The PDK used here is IHP SG13G2 with a modified .lib file: the timing, capacitance and power values were changed, while the .lef, .gds and wire RC files are unchanged. All results below are for the modified .lib, and differ from what the original PDK gives.

`config.mk`:
```
export PLATFORM = ihp-sg13g2
export DESIGN_NAME = wm_cycle_timer
export DESIGN_NICKNAME = d
export VERILOG_FILES = /design/src/rtl/wm_pkg.sv /design/src/rtl/wm_prescaler.sv /design/src/rtl/wm_cycle_timer.sv
export SDC_FILE = /design/constraint.sdc
export NUM_CORES = 1
export LEC_CHECK = 0
export BUFFER_PORTS_ARGS = -buffer_cell sg13g2_buf_2
export CORE_ASPECT_RATIO = 0.8
export CORE_MARGIN = 25
export CORE_UTILIZATION = 59
export CTS_CLUSTER_SIZE = 7
export DETAILED_ROUTE_END_ITERATION = 8
export LIB_FILES = /design/modified/sg13g2_stdcell_typ_1p20V_25C.lib
export PLACE_DENSITY = 0.81
export SLEW_MARGIN = 30
export SYNTH_ARGS = -nofsm -noshare
export SYNTH_HDL_FRONTEND = slang
export SYNTH_HIERARCHICAL = 1
export SYNTH_SLANG_ARGS = --single-unit
export TNS_END_PERCENT = 100
```
`constraint.sdc`:
```
create_clock -name CLK -period 1.95 [get_ports CLK]
set_input_delay 0.2925 -clock CLK [delete_from_list [all_inputs] [get_ports CLK]]
set_output_delay 0.2925 -clock CLK [all_outputs]
set_load 0.02 [all_outputs]
```
`src/rtl/wm_pkg.sv`:
```
// Shared types for the washing-machine cycle timer.
// Timer FSM state encoding and TIMER_SEL duration codes.
package wm_pkg;

  typedef enum logic [1:0] {
    ST_IDLE   = 2'b00,
    ST_RUN    = 2'b01,
    ST_PAUSED = 2'b10,
    ST_DONE   = 2'b11
  } tmr_state_e;

  typedef enum logic [1:0] {
    SEL_DEF  = 2'b00,
    SEL_MED  = 2'b01,
    SEL_HIGH = 2'b10,
    SEL_SPIN = 2'b11
  } tmr_sel_e;

endpackage

```
`src/rtl/wm_prescaler.sv`:
```
// Modulo-TICK_DIV cycle counter producing the 1 s tick.
// o_wrap flags the terminal count; the owner decides whether it is consumed.
module wm_prescaler #(
  parameter int TICK_DIV = 50_000_000
) (
  input  logic i_clk,
  input  logic i_rst_n,
  input  logic i_clr,
  input  logic i_hold,
  output logic o_wrap
);

  localparam int W = (TICK_DIV > 1) ? $clog2(TICK_DIV) : 1;
  localparam logic [W-1:0] LAST = W'(TICK_DIV - 1);

  logic [W-1:0] r_cnt;

  assign o_wrap = (r_cnt == LAST);

  always_ff @(posedge i_clk or negedge i_rst_n) begin
    if (!i_rst_n) begin
      r_cnt <= '0;
    end else if (i_clr) begin
      r_cnt <= '0;
    end else if (!i_hold) begin
      r_cnt <= o_wrap ? '0 : r_cnt + W'(1);
    end
  end

endmodule

```
`src/rtl/wm_cycle_timer.sv`:
```
// Wash/spin phase timer: prescaled 1 s tick drives a seconds down-counter.
// Supports pause (hold) and abort; all outputs registered.
module wm_cycle_timer
  import wm_pkg::*;
#(
  parameter int TICK_DIV = 50_000_000,
  parameter int CNT_W    = 12,
  parameter int T_SEL0   = 60,
  parameter int T_SEL1   = 1200,
  parameter int T_SEL2   = 1800,
  parameter int T_SEL3   = 600
) (
  input  logic             CLK,
  input  logic             RST,
  input  logic             TIMER_EN,
  input  logic [1:0]       TIMER_SEL,
  input  logic             PAUSE,
  output logic             TIMER_DONE,
  output logic             BUSY,
  output logic             TICK,
  output logic [CNT_W-1:0] REMAINING
);

  tmr_state_e       r_state;
  tmr_state_e       w_nxt;
  logic [CNT_W-1:0] r_rem;
  logic [CNT_W-1:0] w_rem_nxt;
  logic [CNT_W-1:0] w_dur;
  logic             r_done;
  logic             r_busy;
  logic             r_tick;
  logic             w_tick_nxt;
  logic             w_clr;
  logic             w_hold;
  logic             w_wrap;

  wm_prescaler #(
    .TICK_DIV(TICK_DIV)
  ) u_presc (
    .i_clk  (CLK),
    .i_rst_n(RST),
    .i_clr  (w_clr),
    .i_hold (w_hold),
    .o_wrap (w_wrap)
  );

  always_comb begin
    w_dur = CNT_W'(T_SEL0);
    unique case (tmr_sel_e'(TIMER_SEL))
      SEL_DEF:  w_dur = CNT_W'(T_SEL0);
      SEL_MED:  w_dur = CNT_W'(T_SEL1);
      SEL_HIGH: w_dur = CNT_W'(T_SEL2);
      SEL_SPIN: w_dur = CNT_W'(T_SEL3);
    endcase
  end

  always_comb begin
    w_nxt      = r_state;
    w_rem_nxt  = r_rem;
    w_tick_nxt = 1'b0;
    w_clr      = 1'b0;
    w_hold     = 1'b1;
    unique case (r_state)
      ST_IDLE: begin
        w_clr     = 1'b1;
        w_rem_nxt = '0;
        if (TIMER_EN) begin
          w_nxt     = ST_RUN;
          w_rem_nxt = w_dur;
        end
      end
      ST_RUN, ST_PAUSED: begin
        // abort beats pause, which beats a pending tick
        if (!TIMER_EN) begin
          w_nxt     = ST_IDLE;
          w_rem_nxt = '0;
          w_clr     = 1'b1;
        end else if (PAUSE) begin
          w_nxt = ST_PAUSED;
        end else if (r_rem == '0) begin
          w_nxt = ST_DONE;
          w_clr = 1'b1;
        end else begin
          w_nxt  = ST_RUN;
          w_hold = 1'b0;
          if (w_wrap) begin
            w_tick_nxt = 1'b1;
            w_rem_nxt  = r_rem - CNT_W'(1);
            if (r_rem == CNT_W'(1)) begin
              w_nxt = ST_DONE;
            end
          end
        end
      end
      ST_DONE: begin
        w_clr     = 1'b1;
        w_rem_nxt = '0;
        if (!TIMER_EN) begin
          w_nxt = ST_IDLE;
        end
      end
    endcase
  end

  always_ff @(posedge CLK or negedge RST) begin
    if (!RST) begin
      r_state <= ST_IDLE;
      r_rem   <= '0;
      r_done  <= 1'b0;
      r_busy  <= 1'b0;
      r_tick  <= 1'b0;
    end else begin
      r_state <= w_nxt;
      r_rem   <= w_rem_nxt;
      r_done  <= (w_nxt == ST_DONE);
      r_busy  <= (w_nxt == ST_RUN) || (w_nxt == ST_PAUSED);
      r_tick  <= w_tick_nxt;
    end
  end

  assign TIMER_DONE = r_done;
  assign BUSY       = r_busy;
  assign TICK       = r_tick;
  assign REMAINING  = r_rem;

endmodule

```
`ihp-sg13g2_excerpts/config.mk`:
```
# From ihp-sg13g2/config.mk (excerpt)
# A value set with ?= is a default, which the design's own settings replace.
export DONT_USE_CELLS += \
sg13g2_lgcp_1 \
sg13g2_sighold \
sg13g2_slgcp_1 \
sg13g2_dfrbp_2
export MIN_ROUTING_LAYER    ?= Metal2
export MAX_ROUTING_LAYER    ?= Metal5
```
`ihp-sg13g2_excerpts/tech.lef`:
```
# From ihp-sg13g2/lef/sg13g2_tech.lef (excerpt)
LAYER Metal2
  TYPE ROUTING ;
  DIRECTION VERTICAL ;
  PITCH 0.48 ;
  WIDTH 0.20 ;
END Metal2
LAYER Metal3
  TYPE ROUTING ;
  DIRECTION HORIZONTAL ;
  PITCH 0.42 ;
  WIDTH 0.20 ;
END Metal3
LAYER Metal4
  TYPE ROUTING ;
  DIRECTION VERTICAL ;
  PITCH 0.48 ;
  WIDTH 0.20 ;
END Metal4
LAYER Metal5
  TYPE ROUTING ;
  DIRECTION HORIZONTAL ;
  PITCH 0.42 ;
  WIDTH 0.20 ;
END Metal5
# From ihp-sg13g2/lef/sg13g2_stdcell.lef (excerpt)
SITE CoreSite
  CLASS CORE ;
  SIZE 0.48 BY 3.78 ;
END CoreSite
```
`ihp-sg13g2_excerpts/setRC.tcl`:
```
# From ihp-sg13g2/setRC.tcl (excerpt)
# Resistance in kohm and capacitance in pF, per um of wire. Final timing uses extracted values instead.
set_layer_rc -layer Metal2 -resistance 2.53519E-03 -capacitance 1.69121E-04
set_layer_rc -layer Metal3 -resistance 1.54329E-03 -capacitance 1.82832E-04
set_layer_rc -layer Metal4 -resistance 6.31424E-04 -capacitance 1.66454E-04
set_layer_rc -layer Metal5 -resistance 6.84051E-04 -capacitance 8.57431E-05
set_wire_rc -signal -resistance 2.07259E-03 -capacitance 1.73072E-04
set_wire_rc -clock -resistance 2.48603E-03 -capacitance 1.44812E-04
```
`ihp-sg13g2_excerpts/modified/cells.lib`:
```
/* Modified .lib (not the original IHP SG13G2 values) */
/* Excerpt of the modified library that the flow read. It holds, for a selection of cell families,
   the type with the most instances after synthesis (run 1). Some cells of the worst setup path
   after synthesis (run 1) are included. Some of that path's arcs have their delay table, with only
   the index points near the path's slews and loads. Of an arc's conditions, only those that set its
   delay on the path are kept. Further tables are examples, with their first few index points only.
   Other cells, attributes and tables are omitted. */
/* /design/modified/sg13g2_stdcell_typ_1p20V_25C.lib (modified) */
library (sg13g2_stdcell_typ_1p20V_25C) {
  delay_model : table_lookup;
  capacitive_load_unit (1,pf);
  leakage_power_unit : "1pW";
  time_unit : "1ns";
  voltage_unit : "1V";
  input_threshold_pct_fall : 50;
  input_threshold_pct_rise : 50;
  nom_voltage : 1.2;
  output_threshold_pct_fall : 50;
  output_threshold_pct_rise : 50;
  slew_lower_threshold_pct_fall : 20;
  slew_lower_threshold_pct_rise : 20;
  slew_upper_threshold_pct_fall : 80;
  slew_upper_threshold_pct_rise : 80;
  power_lut_template (POWER_7x7ds1) {
    variable_1 : input_transition_time;
    variable_2 : total_output_net_capacitance;
  }
  lu_table_template (TIMING_DELAY_7x7ds1) {
    variable_1 : input_net_transition;
    variable_2 : total_output_net_capacitance;
  }
  power_lut_template (passive_POWER_7x1ds1) {
    variable_1 : input_transition_time;
  }
  cell (sg13g2_a21o_2) {
    area : 14.5152;
    pin (X) {
      direction : "output";
      function : "((A1*A2)+B1)";
      timing () {
        related_pin : "A2";
        timing_sense : positive_unate;
        timing_type : combinational;
        when : "!B1";
        cell_rise (TIMING_DELAY_7x7ds1) {
          index_1 ("0.0186, 0.0966");
          index_2 ("0.001, 0.0468");
          values ( \
            "0.0882732, 0.164068", \
            "0.121673, 0.198054" \
          );
        }
      }
    }
    pin (A1) {
      direction : "input";
      capacitance : 0.00243493;
    }
    pin (A2) {
      direction : "input";
      capacitance : 0.0024296;
    }
    pin (B1) {
      direction : "input";
      capacitance : 0.00230877;
    }
  }
  cell (sg13g2_a21oi_1) {
    area : 9.072;
    cell_leakage_power : 69.831;
    pin (Y) {
      direction : "output";
      function : "!((A1*A2)+B1)";
    }
    pin (A1) {
      direction : "input";
      capacitance : 0.00253169;
    }
    pin (A2) {
      direction : "input";
      capacitance : 0.00256157;
    }
    pin (B1) {
      direction : "input";
      capacitance : 0.00241776;
    }
  }
  cell (sg13g2_and4_1) {
    area : 14.5152;
    cell_leakage_power : 89.6263;
    pin (X) {
      direction : "output";
      function : "(A*B*C*D)";
      timing () {
        related_pin : "D";
        timing_sense : positive_unate;
        timing_type : combinational;
        cell_rise (TIMING_DELAY_7x7ds1) {
          index_1 ("0.174, 0.3294, 0.6408");
          index_2 ("0.001, 0.0234");
          values ( \
            "0.188147, 0.272422", \
            "0.219707, 0.306693", \
            "0.266848, 0.358678" \
          );
        }
      }
    }
    pin (A) {
      direction : "input";
      capacitance : 0.00241717;
    }
    pin (B) {
      direction : "input";
      capacitance : 0.00254571;
    }
    pin (C) {
      direction : "input";
      capacitance : 0.00254101;
    }
    pin (D) {
      direction : "input";
      capacitance : 0.00254913;
    }
  }
  cell (sg13g2_buf_1) {
    area : 7.2576;
    cell_leakage_power : 120.246;
    pin (X) {
      direction : "output";
      function : "A";
    }
    pin (A) {
      direction : "input";
      capacitance : 0.00221812;
    }
  }
  cell (sg13g2_buf_8) {
    area : 23.5872;
    pin (X) {
      direction : "output";
      function : "A";
      timing () {
        related_pin : "A";
        timing_sense : positive_unate;
        timing_type : combinational;
        cell_rise (TIMING_DELAY_7x7ds1) {
          index_1 ("0.0186, 0.0966");
          index_2 ("0.001, 0.1872");
          values ( \
            "0.0592226, 0.136434", \
            "0.0992992, 0.177757" \
          );
        }
      }
    }
    pin (A) {
      direction : "input";
      capacitance : 0.00839446;
    }
  }
  cell (sg13g2_dfrbpq_1) {
    area : 48.9888;
    cell_leakage_power : 362.466;
    pin (Q) {
      direction : "output";
      function : "IQ";
      timing () {
        related_pin : "CLK";
        timing_sense : non_unate;
        timing_type : rising_edge;
        cell_rise (TIMING_DELAY_7x7ds1) {
          index_1 ("0.0186, 0.0966");
          index_2 ("0.001, 0.0234");
          values ( \
            "0.179759, 0.254789", \
            "0.222965, 0.298657" \
          );
        }
      }
    }
    pin (CLK) {
      direction : "input";
      capacitance : 0.00299125;
      internal_power () {
        rise_power (passive_POWER_7x1ds1) {
          index_1 ("0.0186, 0.0966, 0.174");
          values ( \
            "0.00883744, 0.0085284, 0.00854952" \
          );
        }
      }
    }
    pin (D) {
      direction : "input";
      capacitance : 0.00153319;
    }
    pin (RESET_B) {
      direction : "input";
      capacitance : 0.00549359;
    }
    ff (IQ,IQN) {
      clear : "RESET_B'";
      clocked_on : "CLK";
      next_state : "D";
    }
  }
  cell (sg13g2_inv_1) {
    area : 5.4432;
    cell_leakage_power : 37.1719;
    pin (Y) {
      direction : "output";
      function : "!(A)";
      timing () {
        related_pin : "A";
        timing_sense : negative_unate;
        timing_type : combinational;
        cell_rise (TIMING_DELAY_7x7ds1) {
          index_1 ("0.0186, 0.0966");
          index_2 ("0.001, 0.0234");
          values ( \
            "0.0246776, 0.101876", \
            "0.0478001, 0.152855" \
          );
        }
      }
    }
    pin (A) {
      direction : "input";
      capacitance : 0.0028101;
    }
  }
  cell (sg13g2_nand2_1) {
    area : 7.2576;
    cell_leakage_power : 73.121;
    pin (Y) {
      direction : "output";
      function : "!(A*B)";
    }
    pin (A) {
      direction : "input";
      capacitance : 0.00236646;
    }
    pin (B) {
      direction : "input";
      capacitance : 0.00244206;
    }
  }
  cell (sg13g2_nand3b_1) {
    area : 12.7008;
    pin (Y) {
      direction : "output";
      function : "!(!A_N*B*C)";
      timing () {
        related_pin : "B";
        timing_sense : negative_unate;
        timing_type : combinational;
        cell_fall (TIMING_DELAY_7x7ds1) {
          index_1 ("0.0186, 0.0966, 0.174");
          index_2 ("0.0234, 0.039");
          values ( \
            "0.167405, 0.248598", \
            "0.196567, 0.278162", \
            "0.223625, 0.306725" \
          );
        }
      }
    }
    pin (A_N) {
      direction : "input";
      capacitance : 0.0018225;
    }
    pin (B) {
      direction : "input";
      capacitance : 0.00243793;
    }
    pin (C) {
      direction : "input";
      capacitance : 0.00245167;
    }
  }
  cell (sg13g2_nor2_1) {
    area : 7.2576;
    cell_leakage_power : 49.7541;
    pin (Y) {
      direction : "output";
      function : "!(A+B)";
      timing () {
        related_pin : "A";
        timing_sense : negative_unate;
        timing_type : combinational;
        cell_fall (TIMING_DELAY_7x7ds1) {
          index_1 ("0.0186, 0.0966, 0.174");
          index_2 ("0.001, 0.0234, 0.039");
          values ( \
            "0.0253985, 0.0774261, 0.11237", \
            "0.0519511, 0.124479, 0.162028", \
            "0.067178, 0.160231, 0.204072" \
          );
        }
      }
      internal_power () {
        related_pin : "B";
        rise_power (POWER_7x7ds1) {
          index_1 ("0.0186, 0.0966");
          index_2 ("0.001, 0.0234");
          values ( \
            "0.00180351, 0.00214083", \
            "0.00173615, 0.00193633" \
          );
        }
      }
    }
    pin (A) {
      direction : "input";
      capacitance : 0.00340556;
    }
    pin (B) {
      direction : "input";
      capacitance : 0.00326935;
    }
  }
  cell (sg13g2_o21ai_1) {
    area : 9.072;
    cell_leakage_power : 74.7176;
    pin (Y) {
      direction : "output";
      function : "!((A1+A2)*B1)";
      timing () {
        related_pin : "A1";
        timing_sense : negative_unate;
        timing_type : combinational;
        cell_rise (TIMING_DELAY_7x7ds1) {
          index_1 ("0.0186, 0.0966, 0.174");
          index_2 ("0.001, 0.0234, 0.039");
          values ( \
            "0.0568153, 0.190083, 0.281336", \
            "0.0810461, 0.217627, 0.309121", \
            "0.0968014, 0.2412, 0.333029" \
          );
        }
      }
    }
    pin (A1) {
      direction : "input";
      capacitance : 0.00370871;
    }
    pin (A2) {
      direction : "input";
      capacitance : 0.00367466;
    }
    pin (B1) {
      direction : "input";
      capacitance : 0.00353059;
    }
  }
  cell (sg13g2_or4_2) {
    area : 16.3296;
    cell_leakage_power : 113.957;
    pin (X) {
      direction : "output";
      function : "(A+B+C+D)";
      timing () {
        related_pin : "A";
        timing_sense : positive_unate;
        timing_type : combinational;
        cell_rise (TIMING_DELAY_7x7ds1) {
          index_1 ("0.0186, 0.0966, 0.174");
          index_2 ("0.001, 0.0468, 0.078");
          values ( \
            "0.0800463, 0.157937, 0.203624", \
            "0.126792, 0.20494, 0.250589", \
            "0.160821, 0.240824, 0.286177" \
          );
        }
      }
    }
    pin (A) {
      direction : "input";
      capacitance : 0.00267064;
    }
    pin (B) {
      direction : "input";
      capacitance : 0.00259494;
    }
    pin (C) {
      direction : "input";
      capacitance : 0.00256204;
    }
    pin (D) {
      direction : "input";
      capacitance : 0.00247318;
    }
  }
  cell (sg13g2_xor2_1) {
    area : 14.5152;
    cell_leakage_power : 190.362;
    pin (X) {
      direction : "output";
      function : "(A^B)";
      timing () {
        related_pin : "A";
        timing_sense : positive_unate;
        timing_type : combinational;
        when : "!B";
        cell_rise (TIMING_DELAY_7x7ds1) {
          index_1 ("0.0186, 0.0966, 0.174");
          index_2 ("0.001, 0.0234");
          values ( \
            "0.058905, 0.168625", \
            "0.0891356, 0.1983", \
            "0.109562, 0.218208" \
          );
        }
      }
      internal_power () {
        related_pin : "B";
        rise_power (POWER_7x7ds1) {
          index_1 ("0.0186, 0.0966, 0.174");
          index_2 ("0.001, 0.0234");
          values ( \
            "0.00549195, 0.00516834", \
            "0.00495336, 0.00491046", \
            "0.00483307, 0.00484943" \
          );
        }
      }
    }
    pin (A) {
      direction : "input";
      capacitance : 0.0053431;
    }
    pin (B) {
      direction : "input";
      capacitance : 0.00477612;
    }
  }
}
```
Results with the modified .lib:
Cells and area after synthesis (run 1), for the excerpt's cell types
Cells by type: dfrbpq_1 (number 43, area 2106.5 um2); nor2_1 (number 36, area 261.3 um2); nand2_1 (number 23, area 166.9 um2); xor2_1 (number 19, area 275.8 um2); a21oi_1 (number 16, area 145.2 um2); o21ai_1 (number 14, area 127.0 um2); inv_1 (number 11, area 59.9 um2); and4_1 (number 8, area 116.1 um2); nand3b_1 (number 4, area 50.8 um2); buf_1 (number 3, area 21.8 um2); buf_8 (number 2, area 47.2 um2); or4_2 (number 1, area 16.3 um2); a21o_2 (number 1, area 14.5 um2); other types (20) (number 94, area 983.3 um2); total (number 275, area 4392.5 um2).

Cell delays on the worst setup path before layout (run 1)
OpenSTA, ideal clock, no wires.

Kind: register -> register. Launch clock arrival: 0.0000 ns.

Arc by arc: dfrbpq_1 (pins CLK -> Q, edges rise -> rise, slew at the input 0.0000 ns, fanout 4, load capacitance 0.0145 pF, cell delay 0.2147 ns, output arrival 0.2147 ns); xor2_1 (pins A -> X, edges rise -> rise, slew at the input 0.0794 ns, fanout 3, load capacitance 0.0078 pF, cell delay 0.1156 ns, output arrival 0.3302 ns); and2_1 (pins B -> X, edges rise -> rise, slew at the input 0.0781 ns, fanout 2, load capacitance 0.0048 pF, cell delay 0.1061 ns, output arrival 0.4363 ns); buf_1 (pins A -> X, edges rise -> rise, slew at the input 0.0344 ns, fanout 10, load capacitance 0.0307 pF, cell delay 0.1512 ns, output arrival 0.5874 ns); nand3b_1 (pins B -> Y, edges rise -> fall, slew at the input 0.1411 ns, fanout 8, load capacitance 0.0258 pF, cell delay 0.2249 ns, output arrival 0.8124 ns); nor3_2 (pins A -> Y, edges fall -> rise, slew at the input 0.2081 ns, fanout 8, load capacitance 0.0205 pF, cell delay 0.2088 ns, output arrival 1.0212 ns); and4_1 (pins D -> X, edges rise -> rise, slew at the input 0.1811 ns, fanout 4, load capacitance 0.0101 pF, cell delay 0.2237 ns, output arrival 1.2449 ns); a21o_2 (pins A2 -> X, edges rise -> rise, slew at the input 0.0669 ns, fanout 1, load capacitance 0.0085 pF, cell delay 0.1215 ns, output arrival 1.3664 ns); buf_8 (pins A -> X, edges rise -> rise, slew at the input 0.0363 ns, fanout 7, load capacitance 0.0236 pF, cell delay 0.0777 ns, output arrival 1.4441 ns); nor2_1 (pins A -> Y, edges rise -> fall, slew at the input 0.0276 ns, fanout 1, load capacitance 0.0015 pF, cell delay 0.0298 ns, output arrival 1.4739 ns).

Arrival time: 1.4739 ns. Required time: 1.8128 ns. Slack: 0.3389 ns.

Results with the modified .lib:
==> results of run 1 <==
==> layout make-up <==
type | instances | area (um2) | share of cell area, %
repair buffers | 38 | 315.7 | 6.601
multi-input cells | 215 | 2143 | 44.80
inverters | 11 | 59.88 | 1.252
flip-flops and latches | 43 | 2107 | 44.04
clock buffers | 9 | 130.6 | 2.731
clock inverters | 5 | 27.22 | 0.5690
==> cell families after synthesis <==
group	share of synthesized area (%)
AND/OR/NAND/NOR	32.38
flip-flops	47.96
AO/OA/AOI/OAI	8.795
XOR/XNOR	7.600
buffers and inverters	3.263
==> cell usage in the layout, fill, tap and decap left out, types with 2 or more instances in the layout <==
master,n
dfrbpq_1,43
nor2_1,36
nand2_1,23
buf_2,22
xor2_1,19
nand4_1,17
nand3_1,17
inv_1,16
a21oi_1,16
buf_1,16
o21ai_1,14
nor3_1,11
nand2b_1,9
buf_4,9
and2_1,8
and4_1,8
nor4_1,7
nor2b_1,5
nand3b_1,4
a22oi_1,4
xnor2_1,4
a21oi_2,2
==> registers in the layout (all words and copies together) (netlist names) <==
name           flops
r_state            2
TIMER_DONE         1
REMAINING         12
BUSY               1
u_presc/r_cnt     26
TICK               1
==> worst min-delay path by stage <==
stage                            from                end  slack [ns]  depth (start not counted)
floorplan           u_presc/r_cnt[23]  u_presc/r_cnt[23]        0.31                          2
global placement        REMAINING[11]      REMAINING[11]        0.31                          2
detailed placement      REMAINING[11]      REMAINING[11]        0.31                          2
CTS                          TIMER_EN         TIMER_DONE        0.20                          2
global route                 TIMER_EN         TIMER_DONE        0.19                          2
finish                       TIMER_EN         TIMER_DONE        0.21                          2
==> synthesized netlist by cell type, types with 9 or more instances <==
library cell,count
a21oi_1,16
dfrbpq_1,43
inv_1,11
nand2_1,23
nand2b_1,9
nand3_1,17
nand4_1,17
nor2_1,36
nor3_1,11
o21ai_1,14
xor2_1,19
==> metal layers <==
layer,global-route usage (%),part of all wire [%]
Metal4,0.3027,4.6
Metal3,9.714,47
Metal2,14.81,49
Metal5,0,0.25
==> power by group <==
part,total (uW),switching [uW],internal [uW]
registers,1070,49.9,1020
clock network,315,202,113
logic,385,266,119
==> through the flow <==
| step | cells | setup WS [ns] |
|---|---|---|
| floorplan | 275 | 0.3389 |
| global placement | 307 | 0.2935 |
| detailed placement | 307 | 0.2302 |
| CTS | 321 | 0.1849 |
| global route | 321 | 0.003286 |
| finish | 321 | 0.1475 |
==> worst reg2reg max path, stage delays in order, from the launching register on <==
cell,delay (ns)
dfrbpq_1,0.26
xor2_1,0.18
and2_1,0.20
nand3b_1,0.26
nor3_2,0.27
and4_1,0.27
a21o_2,0.18
nor2_1,0.05
==> flow_summary_export.csv, run 1 <==
group,metric,value,unit
worst_setup_path,timing.critical_path.arrival,1.91,ns
route,ant_nets,0,
worst_setup_path,worstReg2RegStart,"r_state[0]",
cells_and_area,area_added_between_synthesis_and_finish,8.881,%
die,fp.coreArea,7258,um2
global_routing,grt_first_pass_wirelength,12.84,mm
power_and_ir_drop,power.total,1770,uW
route,drt-wirelength-per-cell,24.10,um
clocking,cts_num_sinks,43,
timing,worst_slew_pin_slew,0.3850,ns
synthesis,netlist_top_cells_area,"dfrbpq_1 (48%), xor2_1 (6.3%), nor2_1 (5.9%)",
route,overall_via_count_from_detail_route,2142,
synthesis,synth_top_area_cell,"dfrbpq_1",
power_and_ir_drop,leakage,0.1242,uW
cells_and_area,fillers,369,
die,io-pin-count,21,
route,metal2_length,3.753,mm
cells_and_area,layout.cell_area.non_filler,4783,um2
timing,hold_viol,0,
die,chipWidth,146.5,um
worst_setup_path,startpoint,"r_state[0]",
global_routing,pin_count_of_the_biggest_net_entering_global_routing,9,
timing,skew,0.007413,ns
clocking,worstSkewPairLatency,0.24,ns
route,drt_first_iter_violations,126,
worst_setup_path,cp_max_fo,8,
cells_and_area,total_inserted_antenna_cells,0,
placed_design,place_hpwl,5.890,mm
timing,setup_total_negative_slack,0,ns
clocking,postCtsHoldBufs,0,
timing,timing_max_transition_violations_final,0,
die,placementRows,20,
worst_setup_path,cp_slowest_stage_delay,0.27,ns
timing,max_clock_freq,554.8,MHz
clocking,root_cell_of_the_clock_tree,"buf_4",
placed_design,placed_area,4625,um2
cells_and_area,proportion_of_layout_cells_with_a_drive_suffix_above_1,12.46,%
worst_setup_path,critical_path.cell_chain,"xor2_1 > and2_1 > nand3b_1 > nor3_2 > and4_1 > a21o_2 > nor2_1",
worst_setup_path,crit_family,"simple AND/OR/NAND/NOR gates",
route,routed_via_density,6.673,
worst_setup_path,worst-endpoint-required,2.06,ns
worst_setup_path,startpoint_type,"register",
worst_setup_path,r2r_cells,7,
clocking,tritoncts_clock_tree,"built",
global_routing,first_global_vias,2139,
power_and_ir_drop,p_per_area,370.0,nW/um2
die,die_area,18630,um2
synthesis,synthDominantCellAreaShare,47.96,%
route,drt_wl_total,7.735,mm
worst_setup_path,critical_path.slowest_cell,"nor3_2",
synthesis,post_synth_instance_area,4393,um2
cells_and_area,final_core_util,65.90,%
route,route.metal3.wl,3.605,mm
status,outcome,"finished clean",
route,drt_drc_violations_left,0,
power_and_ir_drop,vdd_ir_drop_max,3909,uV
synthesis,syn-num-nets,281,
synthesis,yosysWarnings,4,
placed_design,io_buffer_count,20,
global_routing,antenna_found_initial,0,
synthesis,syn_area_per_cell,15.97,um2
clocking,clock_tree.buffer_depth,2,
synthesis,netlist_instances,275,
route,metal4_length,357,um
timing,report.final.setup_viol,0,
global_routing,leftover_overflow_at_the_end_of_global_routing,0,
worst_setup_path,r2r_setup_slack,0.15,ns
worst_setup_path,critical_path_buf_inv_count,0,
synthesis,yosys_register_bits,43,
die,tap_cell_count,0,
clocking,h_tree_level_count,3,
run,max_cap_violations,0,
worst_setup_path,rr_endpoint,"u_presc/r_cnt[7]",
timing,max_fanout_violation_count,0,
timing,final.period_utilization,92.44,%
clocking,cts_inserted_buffers,9,
synthesis,seq_area_frac_synth,47.96,%
die,die_h,127.2,um
placed_design,globalplace.congestion,0.4778,
worst_setup_path,timing.critical_path.to,"u_presc/r_cnt[7]",
clocking,post-cts-setup-buffer-count,0,
hold_path,min_path_type,"input pin to register",
clocking,cts_resized,0,
global_routing,grtUsageTotal,6.034,%
synthesis,yosys.cell_types.count,33,
die,start_util,60.52,%
timing,grt_setup_unrepaired,"no",
worst_setup_path,critPathCaptureType,"register",
clocking,cts.reportedPaths.clkPinSlew,0.05,ns
cells_and_area,final_net_count,324,
timing,fin_hold_ws,0.2121,ns
synthesis,dominantRegCellSynth,"dfrbpq_1",
route,drt_first_pass_iters,4,
worst_setup_path,crit_type,"register to register",
timing,layout_min_cycle_time,1.803,ns
worst_setup_path,worstSetupPathDepth,7,
timing,relSlewSlack,84.64,%
Power figures use the tool's default switching activity.
==> inputs of run 2 (changes only) <==
CORE_UTILIZATION = 61   (was 59)
CTS_BUF_LIST = sg13g2_buf_8   (was not set)
PLACE_DENSITY = 0.83   (was 0.81)
SETUP_SLACK_MARGIN = 0.2   (was not set)
SKIP_LAST_GASP = 1   (was not set)
Results with the modified .lib:
==> flow_summary_export.csv, run 2 (synthesis results as in run 1) <==
group,metric,value,unit
status,outcome,"finished clean",
route,drt_first_iter_violations,152,
worst_setup_path,critPathCaptureType,"register",
cells_and_area,area_added_between_synthesis_and_finish,12.85,%
global_routing,pin_count_of_the_biggest_net_entering_global_routing,9,
placed_design,globalplace.congestion,0.4772,
power_and_ir_drop,leakage,0.1009,uW
worst_setup_path,r2r_cells,8,
clocking,cts_inserted_buffers,9,
route,drt_wl_total,7.817,mm
worst_setup_path,worst-endpoint-required,2.00,ns
clocking,root_cell_of_the_clock_tree,"buf_8",
cells_and_area,final_net_count,332,
timing,worst_slew_pin_slew,0.4721,ns
clocking,worstSkewPairLatency,0.19,ns
die,die_area,18240,um2
worst_setup_path,startpoint_type,"register",
route,metal4_length,152,um
die,die_h,125.9,um
global_routing,first_global_vias,2216,
worst_setup_path,r2r_setup_slack,0.32,ns
run,max_cap_violations,0,
timing,final.period_utilization,83.40,%
route,routed_via_density,6.523,
timing,setup_total_negative_slack,0,ns
power_and_ir_drop,vdd_ir_drop_max,3674,uV
route,dr.max_layer_used,"Metal4",
clocking,h_tree_level_count,3,
die,tap_cell_count,0,
worst_setup_path,worstReg2RegStart,"REMAINING[7]",
hold_path,whs_path_depth,2,
die,io-pin-count,21,
clocking,postCtsHoldBufs,0,
clocking,cts_num_sinks,43,
hold_path,hold_start,"PAUSE",
timing,relSlewSlack,81.17,%
clocking,cts.reportedPaths.clkPinSlew,0.03,ns
route,drt-wirelength-per-cell,23.76,um
hold_path,min_path_type,"input pin to register",
cells_and_area,proportion_of_layout_cells_with_a_drive_suffix_above_1,13.68,%
die,placementRows,19,
route,ant_nets,0,
cells_and_area,total_inserted_antenna_cells,0,
global_routing,leftover_overflow_at_the_end_of_global_routing,0,
die,chipWidth,144.9,um
power_and_ir_drop,p_per_area,392.0,nW/um2
timing,grt_setup_unrepaired,"no",
route,overall_via_count_from_detail_route,2146,
clocking,tritoncts_clock_tree,"built",
timing,hold_viol,0,
cells_and_area,max_flop_register,"u_presc/r_cnt",
die,start_util,65.01,%
worst_setup_path,crit_type,"register to register",
route,drt_drc_violations_left,0,
placed_design,place_hpwl,5.989,mm
cells_and_area,layout.cells.most_common,"dfrbpq_1",
global_routing,grt_first_pass_wirelength,13.23,mm
timing,layout_min_cycle_time,1.626,ns
cells_and_area,largest_reg_flops,26,
route,drt_first_pass_iters,4,
die,fp.coreArea,6757,um2
hold_path,whs_endpoint,"r_state[0]",
cells_and_area,mostFrequentLayoutCells,"dfrbpq_1 (43), nor2_1 (36), nand2_1 (23), buf_2 (23), buf_1 (22)",
timing,skew,0.004843,ns
worst_setup_path,rr_endpoint,"u_presc/r_cnt[13]",
global_routing,grtUsageTotal,6.224,%
worst_setup_path,timing.critical_path.arrival,1.68,ns
route,metal2_length,3.836,mm
timing,max_fanout_violation_count,0,
placed_design,place_inst,312,
timing,report.final.setup_viol,0,
worst_setup_path,cp_max_fo,8,
cells_and_area,instances_no_fill,329,
cells_and_area,fillers,310,
timing,max_clock_freq,614.9,MHz
clocking,clock_tree.buffer_depth,2,
timing,timing_max_transition_violations_final,0,
route,route.metal3.wl,3.828,mm
global_routing,antenna_found_initial,0,
placed_design,io_buffer_count,20,
==> run 2: metal layers <==
metal / GRT usage (%) / vias to the layer above
Metal5: 0 / -
Metal4: 0 / 0
Metal3: 10.91 / 49
Metal2: 14.37 / 985
Metal1: - / 1112
==> run 2: final cells by class <==
| cell class | count | area [um2] | area share, % |
|---|---|---|---|
| Sequential cell | 43 | 2107 | 42.50 |
| Clock buffer | 9 | 212.3 | 4.283 |
| Inverter | 11 | 59.88 | 1.208 |
| Multi-Input combinational cell | 215 | 2168 | 43.74 |
| Timing Repair Buffer | 46 | 382.8 | 7.723 |
| Clock inverter | 5 | 27.22 | 0.5490 |
==> run 2: critical path, stage by stage (launching register included) <==
cell	delay, ns
dfrbpq_1	0.26
nor3_1	0.21
and2_1	0.15
nand2b_1	0.08
o21ai_1	0.19
buf_2	0.19
buf_1	0.19
a21o_2	0.17
nor2_1	0.06
==> run 2: worst max path at each step <==
| stage | start | slack, ns | cells after the start | endpoint |
|---|---|---|---|---|
| finish | REMAINING[7] | 0.32 | 8 | u_presc/r_cnt[13] |
| floorplan | r_state[0] | 0.34 | 9 | u_presc/r_cnt[7] |
| global placement | r_state[1] | 0.31 | 8 | u_presc/r_cnt[14] |
| CTS | r_state[1] | 0.24 | 8 | u_presc/r_cnt[14] |
| global route | u_presc/r_cnt[11] | 0.19 | 9 | REMAINING[7] |
| detailed placement | r_state[1] | 0.26 | 8 | u_presc/r_cnt[14] |
==> run 2: power by group <==
| group | switching, uW | total (uW) | internal, uW |
|---|---|---|---|
| Combinational | 273 | 401 | 127 |
| Sequential | 51.1 | 1070 | 1020 |
| Clock | 246 | 467 | 221 |
| Total | 570 | 1940 | 1370 |
==> run 2: metrics by stage <==
step / total power, uW / hold WS [ns] / worst slack [ns] / utilization, % / instance area, um2
2_1_floorplan: 1338 / 0.3092 / 0.3389 / - / 4393
3_3_place_gp: 1459 / 0.2931 / 0.3144 / 68.93 / 4658
3_5_place_dp: 1467 / 0.2978 / 0.2580 / 68.93 / 4658
4_1_cts: 1935 / 0.3068 / 0.2358 / 72.48 / 4897
5_1_grt: 2048 / 0.3211 / 0.1896 / 73.36 / 4957
6_report: 1943 / 0.3080 / 0.3236 / 73.36 / 4957
==> run 2: repair_timing <==
| action | in CTS | in global routing |
|---|---|---|
| setup buffers | 0 | 3 |
| setup endpoints to repair | 0 | 24 |
| resized for setup | 0 | 6 |
